File: config.mk
export PLATFORM = ihp-sg13g2
export DESIGN_NAME = pipo_write_arbiter
export DESIGN_NICKNAME = d
export VERILOG_FILES = /design/src/rtl/pipo_write_arbiter.sv
export SDC_FILE = /design/constraint.sdc
export NUM_CORES = 1
export LEC_CHECK = 0
export BUFFER_PORTS_ARGS = -buffer_cell sg13g2_buf_4
export CORE_MARGIN = 17
export CORE_UTILIZATION = 45
export CTS_CLUSTER_DIAMETER = 50
export CTS_CLUSTER_SIZE = 7
export DETAILED_ROUTE_END_ITERATION = 7
export PLACE_DENSITY = 0.78
export SYNTH_ARGS = -nofsm -noshare
export SYNTH_HDL_FRONTEND = slang
export SYNTH_SLANG_ARGS = --single-unit
File: constraint.sdc
create_clock -name clk -period 2.5 [get_ports clk]
set_input_delay 0.125 -clock clk [delete_from_list [all_inputs] [get_ports clk]]
set_output_delay 0.125 -clock clk [all_outputs]
set_load 0.02 [all_outputs]
File: src/rtl/pipo_write_arbiter.sv
// pipo_write_arbiter: request/grant/ack arbiter in front of one shared PIPO holding register.
// Build option PIPO_ARB_FIXED_PRI_EN: lowest asserted index always wins (no round-robin pointer).
module pipo_write_arbiter #(
  parameter int WIDTH = 4,
  parameter int NREQ  = 4
) (
  input  logic                    clk,
  input  logic                    rst,
  input  logic [NREQ-1:0]         req,
  input  logic [NREQ*WIDTH-1:0]   pi,
  output logic [NREQ-1:0]         gnt,
  output logic [NREQ-1:0]         ack,
  output logic [WIDTH-1:0]        po,
  output logic                    po_valid,
  output logic [$clog2(NREQ)-1:0] owner,
  output logic                    busy
);
  localparam int IW = $clog2(NREQ);

  typedef enum logic [1:0] {IDLE, GRANT, RELEASE} state_t;

  state_t                     state, state_nxt;
  logic [IW-1:0]              cur, win;
  logic [NREQ-1:0][WIDTH-1:0] slice;
  logic [NREQ-1:0]            gnt_d, ack_d;
  logic                       load;

  assign slice = pi;

`ifdef PIPO_ARB_FIXED_PRI_EN
  always_comb begin
    win = '0;
    for (int k = NREQ-1; k >= 0; k--)
      if (req[k]) win = IW'(k);
  end
`else
  logic [IW-1:0] ptr;

  // First asserted request at or above ptr, wrapping at NREQ.
  always_comb begin
    logic          found;
    logic [IW-1:0] idx;
    win   = '0;
    found = 1'b0;
    idx   = '0;
    for (int k = 0; k < NREQ; k++) begin
      idx = IW'((int'(ptr) + k) % NREQ);
      if (!found && req[idx]) begin
        win   = idx;
        found = 1'b1;
      end
    end
  end
`endif

  always_ff @(posedge clk) begin
    if (rst) state <= IDLE;
    else     state <= state_nxt;
  end

  always_comb begin
    state_nxt = state;
    case (state)
      IDLE:    if (|req) state_nxt = GRANT;
      GRANT:   state_nxt = RELEASE;
      RELEASE: state_nxt = IDLE;
      default: state_nxt = IDLE;
    endcase
  end

  // Next values for the registered outputs; every output leaves the block from a flop.
  always_comb begin
    gnt_d = '0;
    ack_d = '0;
    load  = 1'b0;
    case (state)
      IDLE:  if (|req) gnt_d[win] = 1'b1;
      GRANT: if (req[cur]) begin
        ack_d[cur] = 1'b1;
        load       = 1'b1;
      end
      default: ;
    endcase
  end

  always_ff @(posedge clk) begin
    if (rst) begin
      gnt      <= '0;
      ack      <= '0;
      po       <= '0;
      po_valid <= 1'b0;
      owner    <= '0;
      busy     <= 1'b0;
      cur      <= '0;
`ifndef PIPO_ARB_FIXED_PRI_EN
      ptr      <= '0;
`endif
    end else begin
      gnt  <= gnt_d;
      ack  <= ack_d;
      busy <= (state_nxt != IDLE);
      if (state == IDLE) cur <= win;
      if (load) begin
        po       <= slice[cur];
        owner    <= cur;
        po_valid <= 1'b1;
`ifndef PIPO_ARB_FIXED_PRI_EN
        ptr      <= (cur == IW'(NREQ-1)) ? '0 : cur + 1'b1;
`endif
      end
    end
  end
endmodule

After elaboration in Yosys (flattened, before gate mapping)
Cells that the tools add are included.

Bits in registers: 22. Input port bits: 22. Output and inout port bits: 16. Word-level logic and storage cells: 68.

Add/sub/neg operators: 4. Order comparisons: 8. Equality and inequality tests: 2. Muxes and demuxes: 28. Bitwise gates (word level): 4. Reductions and logical operators: 13.

Operator list (count): 2-bit by 3-bit < comparator with 1-bit output, second input constant (6); 1-bit 2-to-1 mux (12); 2-bit 2-to-1 mux (6); 1-bit binary-select mux with 2-bit select (5); 4-bit binary-select mux with 2-bit select (1); 3-bit OR reduction (2); 1-bit logical AND (5); 2-bit by 1-bit adder with 2-bit output, second input constant (2); 2-bit adder, second input constant (2); 1-bit demux with 2-bit select (2); 2-bit by 1-bit >= comparator with 1-bit output, second input constant (2); 4-bit 2-to-1 mux (1); 1-bit inverter (4); 2-bit one-hot mux with 2 select lines (1); 4-bit OR reduction (1); 1-bit zero test (3); 2-bit by 1-bit equality test with 1-bit output, second input constant (1); 2-bit equality test, second input constant (1); 2-bit zero test (1); 2-bit nonzero test (1).

Logic depth before layout (Yosys ltp)
Gate-level depths: netlist of run 1.

Word-level depth: 16. Mapped depth: 6. Mapped depth without buffers: 4.

Worst setup path after synthesis of run 1
OpenSTA, ideal clock, no wires.

Path kind: reg2reg. Start: reg cur[0]. End: reg po[0]. Library setup time: 0.123 ns. Data arrival time: 0.812 ns. Required time: 2.377 ns. Setup slack: 1.565 ns. Stages on the path, launching flop included: 7. Path buffers: 2. Clock period less this slack: 0.935 ns. Cells stage by stage: dfrbpq_1 -> buf_16 -> mux2_2 -> and3_1 -> buf_8 -> o21ai_1 -> a21oi_1.

Word-level cells in the longest chain between the ends: 4. Elaborated cells between the ends (all ways): 6. Those cells by class: mux: 6.

Ends and longest elaborated chain: start: declaration (RTL line 23) `logic [IW-1:0] cur, win;`; start signal: assignment (RTL line 102) `if (state == IDLE) cur <= win;`; 1-bit binary-select mux with 2-bit select (RTL line 78) `GRANT: if (req[cur]) begin`; 1-bit 2-to-1 mux (not written as such) (RTL line 78); 1-bit 2-to-1 mux (RTL line 78); 1-bit 2-to-1 mux (RTL line 76) `case (state)`; end signal: assignment (RTL line 104) `po <= slice[cur];`; end: declaration (RTL line 13) `output logic [WIDTH-1:0] po,`.

Several ways; a longest one is shown, not always the timed one. The select of a mux whose other input is x is not followed. A chain may end at the register's enable or synchronous reset.

Final worst setup path of run 1
Start: reg cur[0]. End: reg ptr[1].

Word-level cells in the longest chain between the ends: 4. Elaborated cells between the ends (all ways): 7. Those cells by class: add/sub: 1; eq/ne: 1; mux: 5.

Ends and longest elaborated chain: 1-bit binary-select mux with 2-bit select (RTL line 78); 1-bit 2-to-1 mux (not written as such) (RTL line 78); 1-bit 2-to-1 mux (RTL line 78); 1-bit 2-to-1 mux (RTL line 76); end signal: assignment (RTL line 108) `ptr <= (cur == IW'(NREQ-1)) ? '0 : cur + 1'b1;`; end: declaration (RTL line 37) `logic [IW-1:0] ptr;`.

Several ways; a longest one is shown, not always the timed one. The select of a mux whose other input is x is not followed.

==> reports/metrics.cfg, run 1 <==
[detailed_routing]
wl_metal4_um = 163
wire_per_inst_um = 26.0
drtIter0Drc = 57
routed_via_density = 5.73
drc = 0
first_pass_iters = 5
ant_nets = 0
metal2_length_um = 2420
vias = 939
dr_wl_metal3_um = 1680
wirelength_um = 4260

[layout]
nFillCells = 229
layout.nets = 186
area_growth_pct = 30.5
design_area_um2 = 2750
antenna_cells = 0
drive_gt1_frac = 0.317

[logic_synthesis]
netlist_instances = 103
post_synth.cell_area_avg_um2 = 20.4
synth.top_cell.area_share = 0.513
synth_area_leaders = dfrbpq_1, mux4_1, a21oi_1
yosysTopAreaCell = dfrbpq_1
synth_cell_types = 29
seq_area_frac_synth = 0.513
synthFlopType = dfrbpq_1
ys_ff_latch = 22
synthesis.area_um2 = 2100
yosys_warnings = 1

[placement]
portBuffers = 37
dpl_cell_area_um2 = 2690
gp_congestion = 0.555
hpwlAfterDp_um = 3490

[worst_setup_path]
crit_start = cur[0]
worstPathMaxFanout = 8
cp_cell_sequence = buf_1 -> mux2_2 -> nand3_1 -> a21oi_1 -> nor3_2
arrival_ns = 1.34
r2r_start = cur[0]
slowest_stage = nand3_1
crit_family = simple AND/OR/NAND/NOR gates
crit_path_end_kind = flip-flop
worst-path-buf-inv = 1
critPathKind = reg2reg
critPathMaxStageDelay_ns = 0.28
cp-start-kind = flip-flop
cp.required_ns = 2.59

[clock_tree]
cts_tree = built
numClockSinks = 22
hold_buffers = 0
cts_setup_buffers = 0
clock_path_buffers = 2
clk_latency_ns = 0.20
clk_pin_slew_ns = 0.07
cts_max_level = 2
cts_resized = 0
cts_buffers = 5
cts-root-buf = buf_2

[sta]
maxSlewViolCount = 0
setup_violations = 0
min_period_over_period = 0.498
worst_pin_slew_ns = 0.322
drv_fanout = 0
tns_ns = 0
rsz0062_at_grt = false
clock_skew_ns = 0.0111
fin_crit_ns = 1.24
slew_headroom = 0.872
hold_viol = 0
max_freq_ghz = 0.804

[die]
die_h_um = 102
start_util = 0.484
taps = 0
core-area_um2 = 4350
fp.dieArea_um2 = 10500
rows = 17
ios = 38
die_x_um = 102

[global_routing]
grt_max_degree = 9
grt_pass1_wl_um = 6900
grt_pass1_vias = 977
grt_antenna_before_repair = 0
grt_util_all_layers = 0.0606
grt.overflow.total = 0

[power]
p_per_area_nw_per_um2 = 271
p_leak_nw = 117
p_total_uw = 745
ir_drop_uv = 1560

[worst_hold_path]
min_from = rst
hp-class = in2reg

[flow_run]
cap_viol_max_count = 0

[run_status]
status = complete, no violations

## final cells by class
class,instances,area (um2),share of cell area
tie cells,22,160,0.0582
flip-flops and latches,22,1080,0.393
multi-input cells,68,865,0.315
repair buffers,40,559,0.204
clock inverters,2,10.9,0.00397
clock buffers,5,45.4,0.0165
inverters,5,27.2,0.00991
## sequential cells by signal (all words and copies together), names as in the netlist
| signal | cells |
|---|---|
| ack | 4 |
| po_valid | 1 |
| po | 4 |
| owner | 2 |
| gnt | 4 |
| state | 2 |
| busy | 1 |
| cur | 2 |
| ptr | 2 |
## per-layer routing
metal / vias to the layer above / GRT usage / part of all wire
Metal5: - / 0 / 0.00023
Metal2: 397 / 0.171 / 0.57
Metal1: 496 / - / -
Metal3: 44 / 0.0829 / 0.39
Metal4: 2 / 0.000928 / 0.038
## power by group
part           internal [mW]  switching, mW  total [mW]
logic                 0.0636         0.0553       0.119
registers              0.499         0.0103       0.510
clock network         0.0424         0.0739       0.116
total                  0.605          0.140       0.745
## synthesized netlist by cell type, types with 3 or more instances
cell / n
a21oi_1: 9
and3_1: 4
buf_2: 3
dfrbpq_1: 22
inv_1: 5
mux2_2: 3
mux4_1: 4
nand3_1: 7
nor2b_1: 5
nor3_1: 7
o21ai_1: 7
## logic make-up after synthesis
group,Yosys count,synth area share
muxes,8,0.110
and+or+nand+nor,38,0.193
AOI/OAI and AO/OA,21,0.102
other,1,0.00345
DFF,22,0.513
xor gates and xnor gates,1,0.00690
buffers and inverters,12,0.0725
## path summary, 6_finish.rpt
| kind | endpoint | slack, ns | cells after the start |
|---|---|---|---|
| setup / recovery | ptr[1] | 1.26 | 5 |
| hold / removal | cur[1] | 0.07 | 2 |
| setup reg to reg | ptr[1] | 1.26 | 5 |
| hold reg to reg | po[0] | 0.32 | 2 |
## layout by cell type (no fill, tap or decap), types with 3 or more instances in the layout
cell type / Yosys / layout
dfrbpq_1: 22 / 22
nor2b_1: 5 / 5
buf_4: 2 / 37
inv_1: 5 / 7
mux4_1: 4 / 4
o21ai_1: 7 / 7
nand3_1: 7 / 7
a21oi_1: 9 / 9
mux2_2: 3 / 3
and3_1: 4 / 4
buf_1: 0 / 3
tiehi: 1 / 22
nor3_1: 7 / 7
buf_2: 3 / 5
## metrics by stage
| step | hold slack, ns | worst slack, ns | util | cells |
|---|---|---|---|---|
| global placement | 0.290 | 1.33 | 0.618 | 157 |
| finish | 0.0735 | 1.26 | 0.631 | 164 |
| global route | 0.0618 | 1.12 | 0.631 | 164 |
| floorplan | 0.195 | 1.56 | - | 124 |
| detailed placement | 0.292 | 1.25 | 0.618 | 157 |
| CTS | 0.0714 | 1.24 | 0.631 | 164 |
## worst register-to-register path, stage by stage (launching register included)
cell and delay [ns]:
dfrbpq_1 0.26, buf_1 0.20, mux2_2 0.17, nand3_1 0.28, a21oi_1 0.17, nor3_2 0.05
(Power assumes the default switching activity.)
==> run 2, diff against run 1 <==
--- a/config.mk
+++ b/config.mk
@@ -11,7 +11,7 @@
 export CTS_CLUSTER_DIAMETER = 50
 export CTS_CLUSTER_SIZE = 7
 export DETAILED_ROUTE_END_ITERATION = 7
-export PLACE_DENSITY = 0.78
+export PLACE_DENSITY = 0.81
 export SYNTH_ARGS = -nofsm -noshare
 export SYNTH_HDL_FRONTEND = slang
 export SYNTH_SLANG_ARGS = --single-unit
==> constraint.sdc (replaced) <==
create_clock -name clk -period 1.05 [get_ports clk]
set_input_delay 0.0525 -clock clk [delete_from_list [all_inputs] [get_ports clk]]
set_output_delay 0.0525 -clock clk [all_outputs]
set_load 0.02 [all_outputs]
==> reports/metrics.cfg, run 2 (synthesis gave the netlist of run 1 again) <==
[power]
p_per_area_nw_per_um2 = 638  ; +140%
p_leak_nw = 115  ; -1.9%
ir_drop_uv = 6040  ; +290%

[detailed_routing]
drc = 0  ; unchanged
routed_via_density = 5.54  ; -3.2%
ant_nets = 0  ; unchanged
drtIter0Drc = 54  ; -5.3%
wire_per_inst_um = 24.8  ; -4.7%
first_pass_iters = 4  ; -1
vias = 948  ; +0.96%
wirelength_um = 4240  ; -0.61%

[clock_tree]
cts-root-buf = buf_2
clock_path_buffers = 2  ; unchanged
clk_pin_slew_ns = 0.07  ; about the same
cts_max_level = 2  ; unchanged
clk_latency_ns = 0.20  ; about the same
numClockSinks = 22  ; unchanged
cts_tree = built
cts_resized = 0  ; unchanged
cts_buffers = 5  ; unchanged

[layout]
antenna_cells = 0  ; unchanged
nFillCells = 221  ; -3.5%
area_growth_pct = 33.6
largest_registers = ack (4), gnt (4), po (4)
final_cell_mix = buf_4, dfrbpq_1, tiehi
layout.nets = 193  ; +3.8%
layout_commonest_cell = buf_4
drive_gt1_frac = 0.322  ; +0.00456

[global_routing]
grt_pass1_vias = 958  ; -1.9%
grt_antenna_before_repair = 0  ; unchanged
grt_max_degree = 9  ; unchanged
grt_pass1_wl_um = 6600  ; -4.4%
grt.overflow.total = 0  ; unchanged
grt_util_all_layers = 0.0591  ; -0.00149

[sta]
tns_ns = 0  ; unchanged
min_period_over_period = 0.934  ; +0.437
worst_pin_slew_ns = 0.280  ; -0.0414 ns
slew_headroom = 0.888  ; +0.0165
max_freq_ghz = 1.02  ; +27%
drv_fanout = 0  ; unchanged
finalWorstSetupSlack_ns = 0.0689  ; -1.19 ns
setup_violations = 0  ; unchanged
hold_viol = 0  ; unchanged
fin_crit_ns = 0.981  ; -0.263 ns
clock_skew_ns = 0.00605  ; -0.00509 ns
rsz0062_at_grt = false
maxSlewViolCount = 0  ; unchanged

[worst_setup_path]
r2r_end = po[0]
crit_path_end_kind = flip-flop
r2r_slack_ns = 0.07  ; -1.19 ns
critPathKind = reg2reg
worstPathMaxFanout = 8  ; unchanged
cp-start-kind = flip-flop
ff2ff_path_depth = 4  ; -1
cp.required_ns = 1.14  ; -1.45 ns
r2r_start = cur[0]
arrival_ns = 1.07  ; -0.27 ns

[worst_hold_path]
min_from = req[0]
whs_endpoint = ack[0]
hold_depth = 2  ; unchanged
hp-class = in2reg

[placement]
gp_congestion = 0.571  ; +3.0%
portBuffers = 37  ; unchanged
place_ws_ns = 0.0789  ; -1.17 ns
hpwlAfterDp_um = 3380  ; -3.1%

[die]
taps = 0  ; unchanged
start_util = 0.484  ; unchanged
fp.dieArea_um2 = 10500  ; unchanged
rows = 17  ; unchanged
core-area_um2 = 4350  ; unchanged
die_h_um = 102  ; unchanged
die_x_um = 102  ; unchanged
ios = 38  ; unchanged

[run_status]
status = complete, no violations

[flow_run]
cap_viol_max_count = 0  ; unchanged

-- run 2: cell types whose count changed in the layout (fill, tap and decap cells not counted), sizes merged --
cell and delta:
buf +6, dlygate4sd3 +1
-- run 2: how the worst max path moves through the flow --
stage | slack [ns] | startpoint | endpoint
detailed placement | 0.08 | ptr[1] | gnt[3]
global route | 0.007 | cur[1] | po[2]
floorplan | 0.11 | cur[0] | po[0]
finish | 0.07 | cur[0] | po[0]
CTS | 0.04 | ptr[1] | gnt[3]
global placement | 0.1 | cur[0] | po[0]
-- run 2: through the flow --
| step | utilization | area, um2 | cells | hold WS, ns | power (mW) |
|---|---|---|---|---|---|
| final | 0.646 | 2810 | 171 | 0.0367 | 1.79 |
| after global placement | 0.627 | 2730 | 162 | 0.200 | 1.51 |
| after CTS | 0.644 | 2800 | 170 | 0.0276 | 1.80 |
| after floorplan | - | 2260 | 124 | 0.123 | 1.42 |
| after global routing | 0.646 | 2810 | 171 | 0.0197 | 1.86 |
| after detailed placement | 0.627 | 2730 | 162 | 0.206 | 1.52 |
-- run 2: repair_timing --
action,4_1_cts,5_1_grt
hold endpoints to repair,1,0
hold buffers,1,0
setup buffers,0,1
endpoints found under the setup margin,0,3
-- run 2: area by class of cell --
cell class	instances	area, um2	area share
Clock inverter	2	10.9	0.00387
Timing Repair Buffer	47	624	0.222
Inverter	5	27.2	0.00968
Multi-Input combinational cell	68	865	0.308
Sequential cell	22	1080	0.383
Clock buffer	5	45.4	0.0161
Tie cell	22	160	0.0568
-- run 2: power breakdown --
| group | internal [mW] | switching, mW |
|---|---|---|
| registers | 1.19 | 0.0222 |
| logic | 0.162 | 0.137 |
| clock network | 0.101 | 0.182 |
-- run 2: layer usage --
metal | GRT usage | wire, um | up-vias
Metal4 | 0 | 111 | 0
Metal2 | 0.154 | 2200 | 409
Metal5 | 0 | 0 | -
Metal3 | 0.0911 | 1930 | 31
Metal1 | - | - | 508
-- run 2: critical path: stages, from the launching register on --
cell and delay, ns:
dfrbpq_1 0.23, buf_1 0.24, mux4_1 0.28, o21ai_1 0.05, a21oi_1 0.07
==> run 3, diff against run 2 <==
--- a/config.mk
+++ b/config.mk
@@ -7,11 +7,11 @@
 export LEC_CHECK = 0
 export BUFFER_PORTS_ARGS = -buffer_cell sg13g2_buf_4
 export CORE_MARGIN = 17
-export CORE_UTILIZATION = 45
+export CORE_UTILIZATION = 42
 export CTS_CLUSTER_DIAMETER = 50
 export CTS_CLUSTER_SIZE = 7
 export DETAILED_ROUTE_END_ITERATION = 7
-export PLACE_DENSITY = 0.81
+export PLACE_DENSITY = 0.77
 export SYNTH_ARGS = -nofsm -noshare
 export SYNTH_HDL_FRONTEND = slang
 export SYNTH_SLANG_ARGS = --single-unit
==> reports/metrics.cfg, run 3 (synthesis gave the netlist of run 1 again) <==
[flow_run]
cap_viol_max_count = 0  ; unchanged

[worst_setup_path]
critPathKind = reg2reg
crit_start = ptr[1]
r2r_start = ptr[1]
endpoint = gnt[3]
ff2ff_path_depth = 3  ; -1
r2r_slack_ns = 0.08  ; about the same
worstPathMaxFanout = 5  ; -3
cp-start-kind = flip-flop
cp.required_ns = 1.12  ; -0.02 ns
crit_path_end_kind = flip-flop
arrival_ns = 1.04  ; -0.03 ns
r2r_end = gnt[3]

[detailed_routing]
wire_per_inst_um = 23.9  ; -3.5%
drtIter0Drc = 80  ; +48%
routed_via_density = 5.57  ; +0.44%
first_pass_iters = 4  ; unchanged
vias = 941  ; -0.74%
wirelength_um = 4040  ; -4.7%
drc = 0  ; unchanged
ant_nets = 0  ; unchanged

[sta]
min_period_over_period = 0.928  ; -0.00664
slew_headroom = 0.885  ; -0.00278
fin_crit_ns = 0.974  ; -0.00697 ns
maxSlewViolCount = 0  ; unchanged
worst_pin_slew_ns = 0.287  ; +0.00697 ns
tns_ns = 0  ; unchanged
drv_fanout = 0  ; unchanged
clock_skew_ns = 0.00512  ; -0.000931 ns
hold_viol = 0  ; unchanged
setup_violations = 0  ; unchanged
rsz0062_at_grt = false
max_freq_ghz = 1.03  ; +0.72%

[die]
fp.dieArea_um2 = 11000  ; +4.7%
ios = 38  ; unchanged
die_h_um = 105  ; +2.3%
core-area_um2 = 4770  ; +9.6%
start_util = 0.441  ; -0.0425
die_x_um = 105  ; +2.3%
taps = 0  ; unchanged
rows = 18  ; +1

[layout]
final_cell_mix = buf_4, dfrbpq_1, tiehi
layout.nets = 191  ; -1.0%
drive_gt1_frac = 0.331  ; +0.00972
antenna_cells = 0  ; unchanged
final_util = 0.593  ; -0.0534
area_growth_pct = 34.4
largest_registers = ack (4), gnt (4), po (4)
nFillCells = 234  ; +5.9%
layout_commonest_cell = buf_4

[global_routing]
grt_pass1_vias = 1005  ; +4.9%
grt.overflow.total = 0  ; unchanged
grt_pass1_wl_um = 6710  ; +1.6%
grt_antenna_before_repair = 0  ; unchanged
grt_max_degree = 9  ; unchanged
grt_util_all_layers = 0.0579  ; -0.00120

[power]
power.share.clock = 0.191  ; +0.033
p_total_mw = 1.87  ; +4.1%
netSwitchingFraction = 0.176  ; -0.0138
power.switching_uw = 329  ; -3.5%
internal_power_mw = 1.54  ; +5.8%
ir_drop_uv = 3840  ; -36%
p_leak_nw = 144  ; +25%
combPwrFrac = 0.155  ; -0.011
seqPwrFrac = 0.654  ; -0.022
p_per_area_nw_per_um2 = 660  ; +3.5%

[clock_tree]
cts_tree = built
clk_latency_ns = 0.19  ; about the same
numClockSinks = 22  ; unchanged
cts-root-buf = buf_4
clock_path_buffers = 2  ; unchanged
cts_max_level = 2  ; unchanged
cts_buffers = 5  ; unchanged
clk_pin_slew_ns = 0.04  ; -0.03 ns

[placement]
portBuffers = 37  ; unchanged
hpwlAfterDp_um = 3320  ; -1.7%
gp_congestion = 0.563  ; -1.4%

[worst_hold_path]
hold_depth = 2  ; unchanged
hp-class = in2reg

[run_status]
status = complete, no violations

-- run 3: changes by cell type in the layout (fill, tap and decap cells not counted), sizes merged --
cell	change
buf	-1
dlygate4sd3	-1
-- run 3: worst min-delay path by stage --
stage	from	endpoint
finish	req[2]	ack[2]
global route	req[2]	ack[2]
CTS	req[2]	ack[2]
detailed placement	req[2]	ack[2]
global placement	req[2]	ack[2]
floorplan	rst	state[1]
-- run 3: cell type report --
class | count | area, um2 | area share
multi-input cells | 68 | 865 | 0.306
clock inverters | 2 | 10.9 | 0.00385
tie cells | 22 | 160 | 0.0565
inverters | 5 | 27.2 | 0.00963
clock buffers | 5 | 72.6 | 0.0257
repair buffers | 45 | 613 | 0.217
flip-flops and latches | 22 | 1080 | 0.381
-- run 3: metal layers --
metal,GRT usage,vias up,routed length (um)
Metal5,0,-,0
Metal4,0.00179,0,81
Metal3,0.0919,11,1970
Metal2,0.145,423,1990
Metal1,-,507,-
-- run 3: power groups by stage --
stage / clock [mW] / combinational, mW / sequential [mW]
6_report: 0.356 / 0.290 / 1.22
5_1_grt: 0.407 / 0.317 / 1.22
4_1_cts: 0.370 / 0.289 / 1.22
3_5_place_dp: 0 / 0.288 / 1.23
3_3_place_gp: 0 / 0.281 / 1.23
2_1_floorplan: 0 / 0.176 / 1.24
-- run 3: stage by stage --
stage	cells	hold slack, ns	setup WS [ns]	area (um2)
2_1_floorplan	124	0.123	0.115	2260
3_3_place_gp	162	0.249	0.0851	2730
3_5_place_dp	162	0.251	0.0380	2730
4_1_cts	169	0.0511	0.0146	2820
5_1_grt	169	0.0525	0.000632	2830
6_report	169	0.0574	0.0759	2830
-- run 3: repair_timing --
item                                    4_1_cts  5_1_grt
setup buffers                                 0        1
hold buffers                                  0        0
gates resized for setup                       0        1
endpoints found under the setup margin        0        2
-- run 3: critical path: stages (launching register included) --
cell and delay, ns:
dfrbpq_1 0.23, mux2_1 0.18, a221oi_1 0.26, and3_1 0.19
